`src/rtl/fft_pkg.sv`:
```
// Shared FFT datapath definitions: sample width, Q8.8 unity and complex sample type.
// Used by the butterflies, the commutators and the twiddle ROM.
// No logic; types and constants only.
package fft_pkg;

    localparam int DATA_W = 16;

    localparam logic signed [DATA_W-1:0] ONE = 16'sd256;

    typedef struct packed {
        logic signed [DATA_W-1:0] re;
        logic signed [DATA_W-1:0] im;
    } cplx_t;

endpackage

```
`src/rtl/delay_line.sv`:
```
// Valid-gated shift register of DEPTH stages; q is d from DEPTH enables earlier.
// Latency: DEPTH enabled cycles; no combinational path from d to q.
// Backpressure: none, holds contents while en is low.
module delay_line #(
    parameter int DEPTH = 4,
    parameter int W     = 32
) (
    input  logic         clk,
    input  logic         rst,
    input  logic         en,
    input  logic [W-1:0] d,
    output logic [W-1:0] q
);

    logic [W-1:0] sr [DEPTH];

    always_ff @(posedge clk) begin
        if (rst) begin
            for (int i = 0; i < DEPTH; i++) begin
                sr[i] <= '0;
            end
        end else if (en) begin
            sr[0] <= d;
            for (int i = 1; i < DEPTH; i++) begin
                sr[i] <= sr[i-1];
            end
        end
    end

    assign q = sr[DEPTH-1];

endmodule

```
`src/rtl/r2mdc_commutator.sv`:
```
// R2MDC delay commutator: pairs samples DELAY apart from the x/y streams for the next butterfly.
// Latency: one clock after the in_valid edge that completes a pair; first DELAY inputs emit nothing.
// Backpressure: none; all state advances only on in_valid, gaps stall without data loss.
module r2mdc_commutator #(
    parameter int DATA_W = fft_pkg::DATA_W,
    parameter int DELAY  = 4,
    parameter int LOG2D  = (DELAY > 1) ? $clog2(DELAY) : 1
) (
    input  logic              clk,
    input  logic              rst,
    input  logic              in_valid,
    input  logic [DATA_W-1:0] in0_re,
    input  logic [DATA_W-1:0] in0_im,
    input  logic [DATA_W-1:0] in1_re,
    input  logic [DATA_W-1:0] in1_im,
    output logic              out_valid,
    output logic [DATA_W-1:0] out_a_re,
    output logic [DATA_W-1:0] out_a_im,
    output logic [DATA_W-1:0] out_b_re,
    output logic [DATA_W-1:0] out_b_im,
    output logic              out_src,
    output logic [LOG2D-1:0]  tw_idx
);

    localparam int CW = LOG2D + 1;
    localparam int SW = 2 * DATA_W;

    logic [CW-1:0]    cnt;
    logic             sel;
    logic             primed;
    logic [SW-1:0]    x_dat, y_dat, y_d, m0, m1, a_d;
    logic [LOG2D-1:0] tw_next;
    logic [SW-1:0]    a_q, b_q;

    assign x_dat = {in0_re, in0_im};
    assign y_dat = {in1_re, in1_im};

    // Second half of each 2D-sample frame routes delayed y to the A path.
    assign sel = (cnt >= CW'(DELAY));
    assign m0  = sel ? y_d : x_dat;
    assign m1  = sel ? x_dat : y_d;

    generate
        if (DELAY == 1) begin : g_tw_one
            assign tw_next = '0;
        end else begin : g_tw_cnt
            assign tw_next = cnt[LOG2D-1:0];
        end
    endgenerate

    delay_line #(.DEPTH(DELAY), .W(SW)) ydl (
        .clk (clk),
        .rst (rst),
        .en  (in_valid),
        .d   (y_dat),
        .q   (y_d)
    );

    delay_line #(.DEPTH(DELAY), .W(SW)) adl (
        .clk (clk),
        .rst (rst),
        .en  (in_valid),
        .d   (m0),
        .q   (a_d)
    );

    always_ff @(posedge clk) begin
        if (rst) begin
            cnt    <= '0;
            primed <= 1'b0;
        end else if (in_valid) begin
            if (cnt == CW'(2 * DELAY - 1)) begin
                cnt <= '0;
            end else begin
                cnt <= cnt + 1'b1;
            end
            if (cnt == CW'(DELAY - 1)) begin
                primed <= 1'b1;
            end
        end
    end

    // Data registers load on every valid input; out_valid alone qualifies them.
    always_ff @(posedge clk) begin
        if (rst) begin
            a_q       <= '0;
            b_q       <= '0;
            out_src   <= 1'b0;
            tw_idx    <= '0;
            out_valid <= 1'b0;
        end else begin
            out_valid <= in_valid & primed;
            if (in_valid) begin
                a_q     <= a_d;
                b_q     <= m1;
                out_src <= ~sel;
                tw_idx  <= tw_next;
            end
        end
    end

    assign out_a_re = a_q[SW-1:DATA_W];
    assign out_a_im = a_q[DATA_W-1:0];
    assign out_b_re = b_q[SW-1:DATA_W];
    assign out_b_im = b_q[DATA_W-1:0];

endmodule

```
`config.mk`:
```
export PLATFORM = ihp-sg13g2
export DESIGN_NAME = r2mdc_commutator
export DESIGN_NICKNAME = d
export VERILOG_FILES = /design/src/rtl/fft_pkg.sv /design/src/rtl/delay_line.sv /design/src/rtl/r2mdc_commutator.sv
export SDC_FILE = /design/constraint.sdc
export NUM_CORES = 1
export LEC_CHECK = 0
export CORE_MARGIN = 25
export CORE_UTILIZATION = 62
export CTS_BUF_LIST = sg13g2_buf_16
export CTS_CLUSTER_DIAMETER = 100
export DETAILED_ROUTE_END_ITERATION = 10
export DONT_BUFFER_PORTS = 1
export PLACE_DENSITY = 0.8
export SETUP_SLACK_MARGIN = 0.4
export SYNTH_ARGS = -nofsm -noshare
export SYNTH_HDL_FRONTEND = slang
export SYNTH_SLANG_ARGS = --single-unit
```
`constraint.sdc`:
```
create_clock -name clk -period 0.9 [get_ports clk]
set_clock_uncertainty 0.05 [all_clocks]
set_input_delay 0.135 -clock clk [delete_from_list [all_inputs] [get_ports clk]]
set_output_delay 0.135 -clock clk [all_outputs]
set_load 0.01 [all_outputs]
```
==> results of run 1 <==
[flip-flops by register name (all words and copies together) (netlist names)]
name and cells:
tw_idx 2, out_src 1, primed 1, b_q 32
cnt 3, ydl.sr 128, a_q 32, out_valid 1
adl.sr 128
[path summary, 6_finish.rpt]
check,from,to,slack [ns]
max,cnt[2],adl.sr[0][26],-0.005
min reg2reg,primed,out_valid,0.23
max reg2reg,cnt[2],adl.sr[0][26],-0.005
min,rst,tw_idx[0],-0.09
[logic make-up (layout without fill, tap and decap cells)]
family | after synthesis | after routing | share of synthesized area, %
AND/OR/NAND/NOR | 588 | 588 | 17.7
AO/OA/AOI/OAI | 452 | 452 | 14.9
flip-flops | 328 | 328 | 58.4
buffers and inverters | 125 | 159 | 8.86
XOR/XNOR | 3 | 3 | 0.158
other | 1 | 328 | 0.0264
[through the flow]
stage | hold WS, ns | setup WS [ns] | setup TNS, ns | instance area, um2 | power, mW
floorplan | 0.197 | 0.173 | 0 | 30600 | 22.0
global placement | 0.202 | -0.141 | -8.36 | 28300 | 21.5
detailed placement | 0.204 | -0.159 | -6.05 | 28300 | 21.5
CTS | -0.0961 | 0.00765 | 0 | 31700 | 35.0
global route | -0.0963 | -0.267 | -9.77 | 32400 | 35.8
finish | -0.0929 | -0.00452 | -0.00452 | 32400 | 35.0
[layout make-up]
type / count / area (um2) / area share [%]
inverters: 2 / 39.9 / 0.123
multi-input cells: 1043 / 9310 / 28.8
tie cells: 328 / 2380 / 7.36
clock buffers: 57 / 2590 / 7.99
repair buffers: 100 / 1830 / 5.66
flip-flops and latches: 328 / 16200 / 50.1
[cells in the mapped netlist (2+ instances only)]
cell type / n
a21oi_1: 322
o21ai_1: 130
xor2_1: 2
nor2_1: 4
dfrbpq_1: 328
buf_8: 70
buf_4: 10
buf_2: 28
buf_1: 8
buf_16: 7
nand2b_1: 322
nand2_1: 258
[power by group through the flow]
stage	clock network, mW	registers [mW]	logic (mW)
after floorplan	0	20.5	1.44
after global placement	0	20.6	0.850
after detailed placement	0	20.6	0.860
after CTS	13.6	20.5	0.922
after global routing	14.1	20.5	1.18
final	13.5	20.5	0.994
[per-layer routing]
metal	global-route usage (%)	wire length (um)	up-vias	part of all wire, %
Metal5	0	0	-	0
Metal4	0.202	1390	0	3.3
Metal3	11.5	17100	162	40
Metal2	20.7	23800	4604	56
Metal1	-	-	5577	-
[cells in the final DEF (no fill, tap or decap)]
| cell | Yosys | final |
|---|---|---|
| tiehi | 1 | 328 |
| nand2b_1 | 322 | 322 |
| a21oi_1 | 322 | 282 |
| dfrbpq_1 | 328 | 246 |
| nand2_1 | 258 | 236 |
| o21ai_1 | 130 | 130 |
| dfrbpq_2 | 0 | 82 |
| buf_16 | 7 | 78 |
| a21oi_2 | 0 | 40 |
| buf_1 | 8 | 32 |
| buf_2 | 28 | 30 |
| nand2_2 | 1 | 23 |
| buf_8 | 70 | 14 |
| nor2_1 | 4 | 4 |
| buf_4 | 10 | 3 |
| xor2_1 | 2 | 2 |
| inv_16 | 0 | 1 |
| nand3_1 | 1 | 1 |
| inv_1 | 1 | 1 |
| and2_1 | 1 | 1 |
| and3_1 | 1 | 1 |
| xnor2_1 | 1 | 1 |
[repair_timing]
item,4_1_cts,5_1_grt
endpoints found under the hold margin,82,55
setup buffers,22,12
setup endpoints to repair,387,396
gates resized for setup,142,69
pin swaps,55,36
==> implementation parameters, run 1 <==
Parameter                              Value

Synthesis
  Mapped Avg Cell Area    18.4 um2
  Main area contributors after synthesis    dfrbpq_1, a21oi_1, nand2b_1, nand2_1, buf_8
  Most common flop cell mapped by yosys    dfrbpq_1
  Yosys warns    1
  Sequential share of the synthesized area    58.4%
  Post-synthesis cell type count    20
  Area share of the leading cell type in the synthesized netlist    58.4%
  Post-Syn Instances    1497
  Cell type contributing the most total cell area after synthesis    dfrbpq_1
  Area of the mapped netlist    0.0275 mm2
  Total of flip-flops plus latches after synthesis    328

Floorplan
  Vertical die dimension    261 um
  Tap Cells    0
  Number of primary I/O pins    135
  Rows    55
  Starting density of the core    63.0%
  Die Span X    261 um
  Area of the core region    0.0437 mm2
  Total die area    0.0680 mm2

Placement
  Number of buffer cells added on primary ports    0
  Inst Count DP    1767
  DP Wirelength    26.7 mm
  RD Place Congestion    0.499

Timing
  Final worst-path cycle share    101%
  Number of max-fanout violations in the final report    0
  Max Freq    1.11 GHz
  Worst Hold Margin    -0.0929 ns
  Actual slew at the worst max-slew pin    0.690 ns
  Post-layout worst setup margin    -0.00452 ns
  Post-route minimum period    0.905 ns
  Rel. slew slack    72.5%
  Count of pins over their slew limit    0
  Unrepaired setup endpoints after global routing    yes
  Setup-failing EPs final    1
  Final Hold Viols    72

Job
  Reported max-cap violation count    0

Power
  Fraction of power spent switching nets    14.0%
  Reported net switching power    4.88 mW
  Combinational share of power    2.8%
  Pwr/cell area    1080 mW/mm2
  Worst vdd rail ir drop    24900 uV
  Int Pwr    30.1 mW
  Leakage    937 nW
  Seq pwr share    58.7%
  Clk network pwr share    38.5%

GRT
  Gr usage total    7.85%
  Pin count of the biggest net entering global routing    650
  First-pass GRT wire length    65.6 mm
  Via count of the first global-routing pass    10400
  Number of antenna violations at the first check in global routing    0
  Remaining global-route overflow    0

Routing
  Wirelength, routed    42.4 mm
  Mean number of vias per cell    5.57
  WL/cell    22.8 um
  Initial drt markers    798
  DRC Markers    0
  Via count    10300
  Post-DRT Antenna Nets    0
  Number of optimization iterations in the first detailed-route pass    4

Clock tree
  Clock slew at reported path FFs    0.02 ns
  TritonCTS Buffers    50
  CTS max path bufs    3
  Clock net sink count    328
  Depth of the CTS H-tree    3
  Worst skew pair latency    0.27 ns
  Root Buffer    buf_16
  CTS tree    done

Status
  Violations in the final reports    negative hold slack, negative setup slack
  Outcome    complete, but fails checks

Min path
  Cells on Worst Hold Path    1
  Worst Hold Class    in -> reg

Layout
  Layout net count    1920
  Ant. Diodes    0
  Filler Cells Inserted    1841
  Area Growth Syn to Fin    17.6%
  Util after Layout    74.0%
  Post-Layout Cell Count    1858
  Share of post-route cells with drive strength above 1    14.6%

Worst setup path
  Number of buffers and inverters on the critical path    3
  Kind of cell with the highest combined delay on the critical path    buffers and inverters
  Kind of start point of the critical path    register
  Data required time of the critical path    0.98 ns
  Slowest library cell on the worst path    dfrbpq_2
  Stages on worst setup path    6
  Max Fanout on Critical Path    8
  Type of the worst setup path    reg -> reg
  Sort of element at the end of the critical path    register
  Cell-by-cell trace of the critical path    buf_1 > buf_8 > buf_4 > nand2b_1 > o21ai_1 > a21oi_1
  Register-to-Register Path Depth    6
  Arrival time of the worst setup path    0.99 ns
  Longest individual stage delay on the worst path    0.20 ns
No activity file was read; power rests on OpenSTA's default activity.
==> run 2, diff against run 1 <==
- PLACE_DENSITY: 0.8 -> 0.82
==> implementation parameters, run 2 (same netlist as run 1, synthesis figures left out) <==
Parameter                              Value

Routing
  Initial drt markers    807
  Wirelength, routed    42.9 mm
  Mean number of vias per cell    5.56
  Highest Signal Layer    Metal5
  Wire length on Metal3    16.7 mm
  Via count    10300
  Post-DRT Antenna Nets    0
  Number of optimization iterations in the first detailed-route pass    5
  Metal2 routed wirelength after detailed routing    24.9 mm
  WL Metal4    1.26 mm
  WL/cell    23.1 um
  DRC Markers    0

Timing
  Worst Hold Margin    -0.0948 ns
  Setup-failing EPs final    1
  Count of pins over their slew limit    0
  Number of max-fanout violations in the final report    0
  Post-route minimum period    0.910 ns
  Actual slew at the worst max-slew pin    0.706 ns
  Final Hold Viols    130
  Final worst-path cycle share    101%
  Unrepaired setup endpoints after global routing    yes
  Max Freq    1.10 GHz
  Post-layout worst setup margin    -0.00959 ns
  Rel. slew slack    71.8%

Power
  Worst vdd rail ir drop    17800 uV
  Pwr/cell area    1090 mW/mm2
  Leakage    945 nW
  Post-layout power    34.9 mW

GRT
  Number of antenna violations at the first check in global routing    0
  Via count of the first global-routing pass    10400
  Remaining global-route overflow    0
  Gr usage total    7.98%
  Pin count of the biggest net entering global routing    650
  First-pass GRT wire length    66.3 mm

Worst setup path
  Kind of cell with the highest combined delay on the critical path    buffers and inverters
  Cell repeated most along the worst path    buf_16
  Kind of start point of the critical path    register
  Data required time of the critical path    0.97 ns
  Number of buffers and inverters on the critical path    3
  Worst setup slack for register-to-register paths    -0.01 ns
  Longest individual stage delay on the worst path    0.20 ns
  Max Fanout on Critical Path    8
  Worst R2R End    adl.sr[0][15]
  Arrival time of the worst setup path    0.98 ns
  Crit Reg-Reg Startpoint    cnt[2]
  Type of the worst setup path    reg -> reg
  Register-to-Register Path Depth    6
  Sort of element at the end of the critical path    register
  Cell-by-cell trace of the critical path    buf_8 > buf_16 > buf_16 > nand2b_1 > o21ai_1 > a21oi_1
  Slowest library cell on the worst path    dfrbpq_2

Clock tree
  CTS tree    done
  Depth of the CTS H-tree    3
  Worst skew pair latency    0.27 ns
  Clock net sink count    328
  TritonCTS Buffers    50
  Root Buffer    buf_16
  CTS max path bufs    3
  Clock slew at reported path FFs    0.03 ns

Job
  Reported max-cap violation count    0

Placement
  Number of buffer cells added on primary ports    0
  Inst Count DP    1771
  RD Place Congestion    0.508
  DP Wirelength    27.7 mm

Floorplan
  Area of the core region    0.0437 mm2
  Starting density of the core    63.0%
  Number of primary I/O pins    135
  Tap Cells    0
  Rows    55
  Die Span X    261 um
  Vertical die dimension    261 um
  Total die area    0.0680 mm2

Min path
  Worst min-delay path endpoint    tw_idx[1]
  Worst Hold Class    in -> reg
  Hold Crit Start    rst
  Cells on Worst Hold Path    1

Layout
  Post-Layout Cell Count    1858
  Total area of multi-input combinational cells    0.00937 mm2
  Most frequent cells in the layout    tiehi, nand2b_1, a21oi_1
  Share of post-route cells with drive strength above 1    14.4%
  Area Growth Syn to Fin    16.4%
  Most frequent standard cell in the layout excluding fill and tap cells    tiehi
  Layout net count    1920
  Area used by sequential logic in the layout    0.0162 mm2
  Ant. Diodes    0
  Filler Cells Inserted    1862
  Largest regs    adl.sr: 128 flops, ydl.sr: 128 flops

Status
  Outcome    complete, but fails checks
  Violations in the final reports    negative hold slack, negative setup slack
run 2: cell types whose count changed in the layout (fill, tap and decap cells not counted), moves of 2 or more:
cell | before | now
dfrbpq_1 | 246 | 263
dfrbpq_2 | 82 | 65
buf_16 | 78 | 67
a21oi_1 | 282 | 274
a21oi_2 | 40 | 48
buf_2 | 30 | 35
nand2_1 | 236 | 231
nand2_2 | 23 | 28
buf_4 | 3 | 6
buf_8 | 14 | 16
run 2: layer usage:
metal,vias to the layer above,global-route usage [%]
Metal1,5588,-
Metal2,4570,21.4
Metal3,176,11.4
Metal4,2,0.265
Metal5,-,0
run 2: cell type report:
cell class                 count  area share, %
inverter                       2          0.125
sequential                   328           50.5
clock buffer                  57           8.07
multi-input combinational   1043           29.3
tie                          328           7.43
timing repair buffer         100           4.60
run 2: timing repair:
action                                 in CTS  in global routing
setup buffers                              19                 11
setup endpoints to repair                 387                396
endpoints found under the hold margin      82                 59
pin swaps                                  28                 38
gates resized for setup                   108                 80
run 2: worst max-delay path by stage:
stage	startpoint	to	slack, ns	cells after the start
after floorplan	cnt[2]	b_q[0]	0.17	6
after global placement	in_valid	adl.sr[2][5]	-0.12	3
after detailed placement	in_valid	adl.sr[3][0]	-0.17	2
after CTS	cnt[2]	adl.sr[0][19]	0.02	6
after global routing	in_valid	ydl.sr[0][102]	-0.44	2
final	cnt[2]	adl.sr[0][15]	-0.01	6
run 2: worst register-to-register path, stage delays in order (launching register included):
cell and delay, ns:
dfrbpq_2 0.20, buf_8 0.11, buf_16 0.10, buf_16 0.08, nand2b_1 0.08, o21ai_1 0.07, a21oi_1 0.08
run 2: metrics by stage:
| step | hold slack, ns | area [um2] | setup WS [ns] | setup TNS, ns | utilization, % |
|---|---|---|---|---|---|
| detailed placement | 0.203 | 28300 | -0.168 | -11.07 | 64.9 |
| floorplan | 0.197 | 30600 | 0.173 | 0 | - |
| global route | -0.0978 | 32000 | -0.438 | -53.85 | 73.3 |
| global placement | 0.202 | 28300 | -0.125 | -5.49 | 64.9 |
| CTS | -0.101 | 31500 | 0.0162 | 0 | 72.0 |
| finish | -0.0948 | 32000 | -0.00959 | -0.00959 | 73.3 |
run 2: where the power goes:
part | switching (mW) | internal, mW
Combinational | 0.430 | 0.534
Clock | 4.28 | 9.20
Sequential | 0.192 | 20.3
Total | 4.91 | 30.0
==> run 3, diff against run 2 <==
==> constraint.sdc (replaced) <==
create_clock -name clk -period 0.9 [get_ports clk]
set_clock_uncertainty 0.05 [all_clocks]
set_input_delay 0.225 -clock clk [delete_from_list [all_inputs] [get_ports clk]]
set_output_delay 0.225 -clock clk [all_outputs]
set_load 0.01 [all_outputs]
==> implementation parameters, run 3 (same netlist as run 1, synthesis figures left out) <==
Parameter                              Value

Routing
  Via count    10300
  Number of optimization iterations in the first detailed-route pass    4
  Wirelength, routed    41.7 mm
  Post-DRT Antenna Nets    0
  Mean number of vias per cell    5.67
  Initial drt markers    981
  DRC Markers    0
  WL/cell    22.9 um

Worst setup path
  Max Fanout on Critical Path    8
  Sort of element at the end of the critical path    register
  Data required time of the critical path    0.97 ns
  Kind of start point of the critical path    register
  Arrival time of the worst setup path    1.06 ns
  Type of the worst setup path    reg -> reg
  Worst R2R End    adl.sr[0][10]
  Crit path capture    adl.sr[0][10]
  Crit Reg-Reg Startpoint    cnt[2]
  CP Launch Point    cnt[2]
  Worst setup slack for register-to-register paths    -0.08 ns
  Register-to-Register Path Depth    8

Timing
  Max Freq    1.02 GHz
  Worst Hold Margin    -0.0119 ns
  Final Hold Viols    2
  Final worst-path cycle share    109%
  Actual slew at the worst max-slew pin    0.498 ns
  Count of pins over their slew limit    0
  Rel. slew slack    80.1%
  Post-layout worst setup margin    -0.0846 ns
  Unrepaired setup endpoints after global routing    yes
  Post-route minimum period    0.985 ns
  Number of max-fanout violations in the final report    0
  Setup-failing EPs final    34

Floorplan
  Die Span X    261 um
  Rows    55
  Starting density of the core    63.0%
  Tap Cells    0
  Area of the core region    0.0437 mm2
  Total die area    0.0680 mm2
  Number of primary I/O pins    135
  Vertical die dimension    261 um

GRT
  Gr usage total    7.65%
  Via count of the first global-routing pass    10300
  First-pass GRT wire length    64.4 mm
  Pin count of the biggest net entering global routing    650
  Number of antenna violations at the first check in global routing    0
  Remaining global-route overflow    0

Clock tree
  CTS max path bufs    3
  Depth of the CTS H-tree    3
  Root Buffer    buf_16
  Clock net sink count    328
  TritonCTS Buffers    50
  CTS tree    done
  Worst skew pair latency    0.27 ns
  Clock slew at reported path FFs    0.02 ns

Placement
  Number of buffer cells added on primary ports    0
  Inst Count DP    1751
  Setup WS pre-CTS    -0.214 ns
  DP Wirelength    25.0 mm
  RD Place Congestion    0.503

Layout
  Ant. Diodes    0
  Most frequent cells in the layout    tiehi, nand2b_1, a21oi_1
  Util after Layout    73.3%
  Share of post-route cells with drive strength above 1    14.5%
  Area Growth Syn to Fin    16.5%
  Most frequent standard cell in the layout excluding fill and tap cells    tiehi
  Largest regs    adl.sr: 128 flops, ydl.sr: 128 flops
  Layout net count    1882
  Post-Layout Cell Count    1820

Power
  Pwr/cell area    1090 mW/mm2
  Worst vdd rail ir drop    17900 uV
  Leakage    954 nW

Status
  Outcome    complete, but fails checks
  Violations in the final reports    negative hold slack, negative setup slack

Job
  Reported max-cap violation count    0

Min path
  Worst Hold Class    in -> reg
[run 3: cell types whose count changed in the layout (fill, tap and decap cells not counted), moves of 6 or more]
| cell | before | now |
|---|---|---|
| a21oi_2 | 48 | 59 |
| buf_4 | 6 | 0 |
| buf_1 | 33 | 12 |
| buf_2 | 35 | 9 |
| buf_8 | 16 | 27 |
| dfrbpq_2 | 65 | 78 |
| a21oi_1 | 274 | 263 |
| nand2_2 | 28 | 18 |
| dfrbpq_1 | 263 | 250 |
| nand2_1 | 231 | 241 |
[run 3: what timing repair did]
item | 4_1_cts | 5_1_grt
setup buffers | 7 | 5
resized for setup | 142 | 72
endpoints found under the hold margin | 11 | 8
pin swaps | 129 | 42
endpoints found under the setup margin | 396 | 396
[run 3: worst min path at each step]
stage	start	to	slack (ns)	cells past startpoint
floorplan	primed	out_valid	0.21	1
global placement	primed	out_valid	0.23	1
detailed placement	ydl.sr[0][29]	ydl.sr[0][61]	0.24	2
CTS	in1_re[0]	ydl.sr[0][16]	-0.01	2
global route	in1_re[0]	ydl.sr[0][16]	-0.01	2
finish	rst	adl.sr[1][18]	-0.01	1
[run 3: where the power goes]
group / internal, mW / total, mW / switching [mW]
logic: 0.534 / 0.976 / 0.443
registers: 20.3 / 20.5 / 0.188
clock network: 9.19 / 13.4 / 4.23
total: 30.0 / 34.9 / 4.86
[run 3: final cells by class]
class	count	area, um2
Inverter	2	39.9
Tie cell	328	2380
Fill cell	1849	11700
Timing Repair Buffer	62	1440
Multi-Input combinational cell	1043	9400
Clock buffer	57	2590
Sequential cell	328	16200
[run 3: worst max-delay path, stage by stage (launching register included)]
cell and delay (ns):
dfrbpq_2 0.19, buf_8 0.10, buf_16 0.08, buf_16 0.08, buf_16 0.07, buf_8 0.06
nand2b_1 0.06, o21ai_1 0.05, a21oi_1 0.09
[run 3: per-layer routing]
layer,up-vias,GRT usage [%],routed length [um]
Metal5,-,0,12
Metal4,2,0.309,1920
Metal3,237,11.3,17000
Metal2,4581,19.9,22800
Metal1,5507,-,-
[run 3: stage by stage]
step | power [mW] | TNS, ns | cell area (um2)
final | 34.9 | -0.812 | 32100
after global routing | 35.8 | -29.19 | 32100
after detailed placement | 21.4 | -18.12 | 28100
after CTS | 35.0 | -0.626 | 31400
after global placement | 21.4 | -21.97 | 28100
after floorplan | 21.9 | 0 | 30200
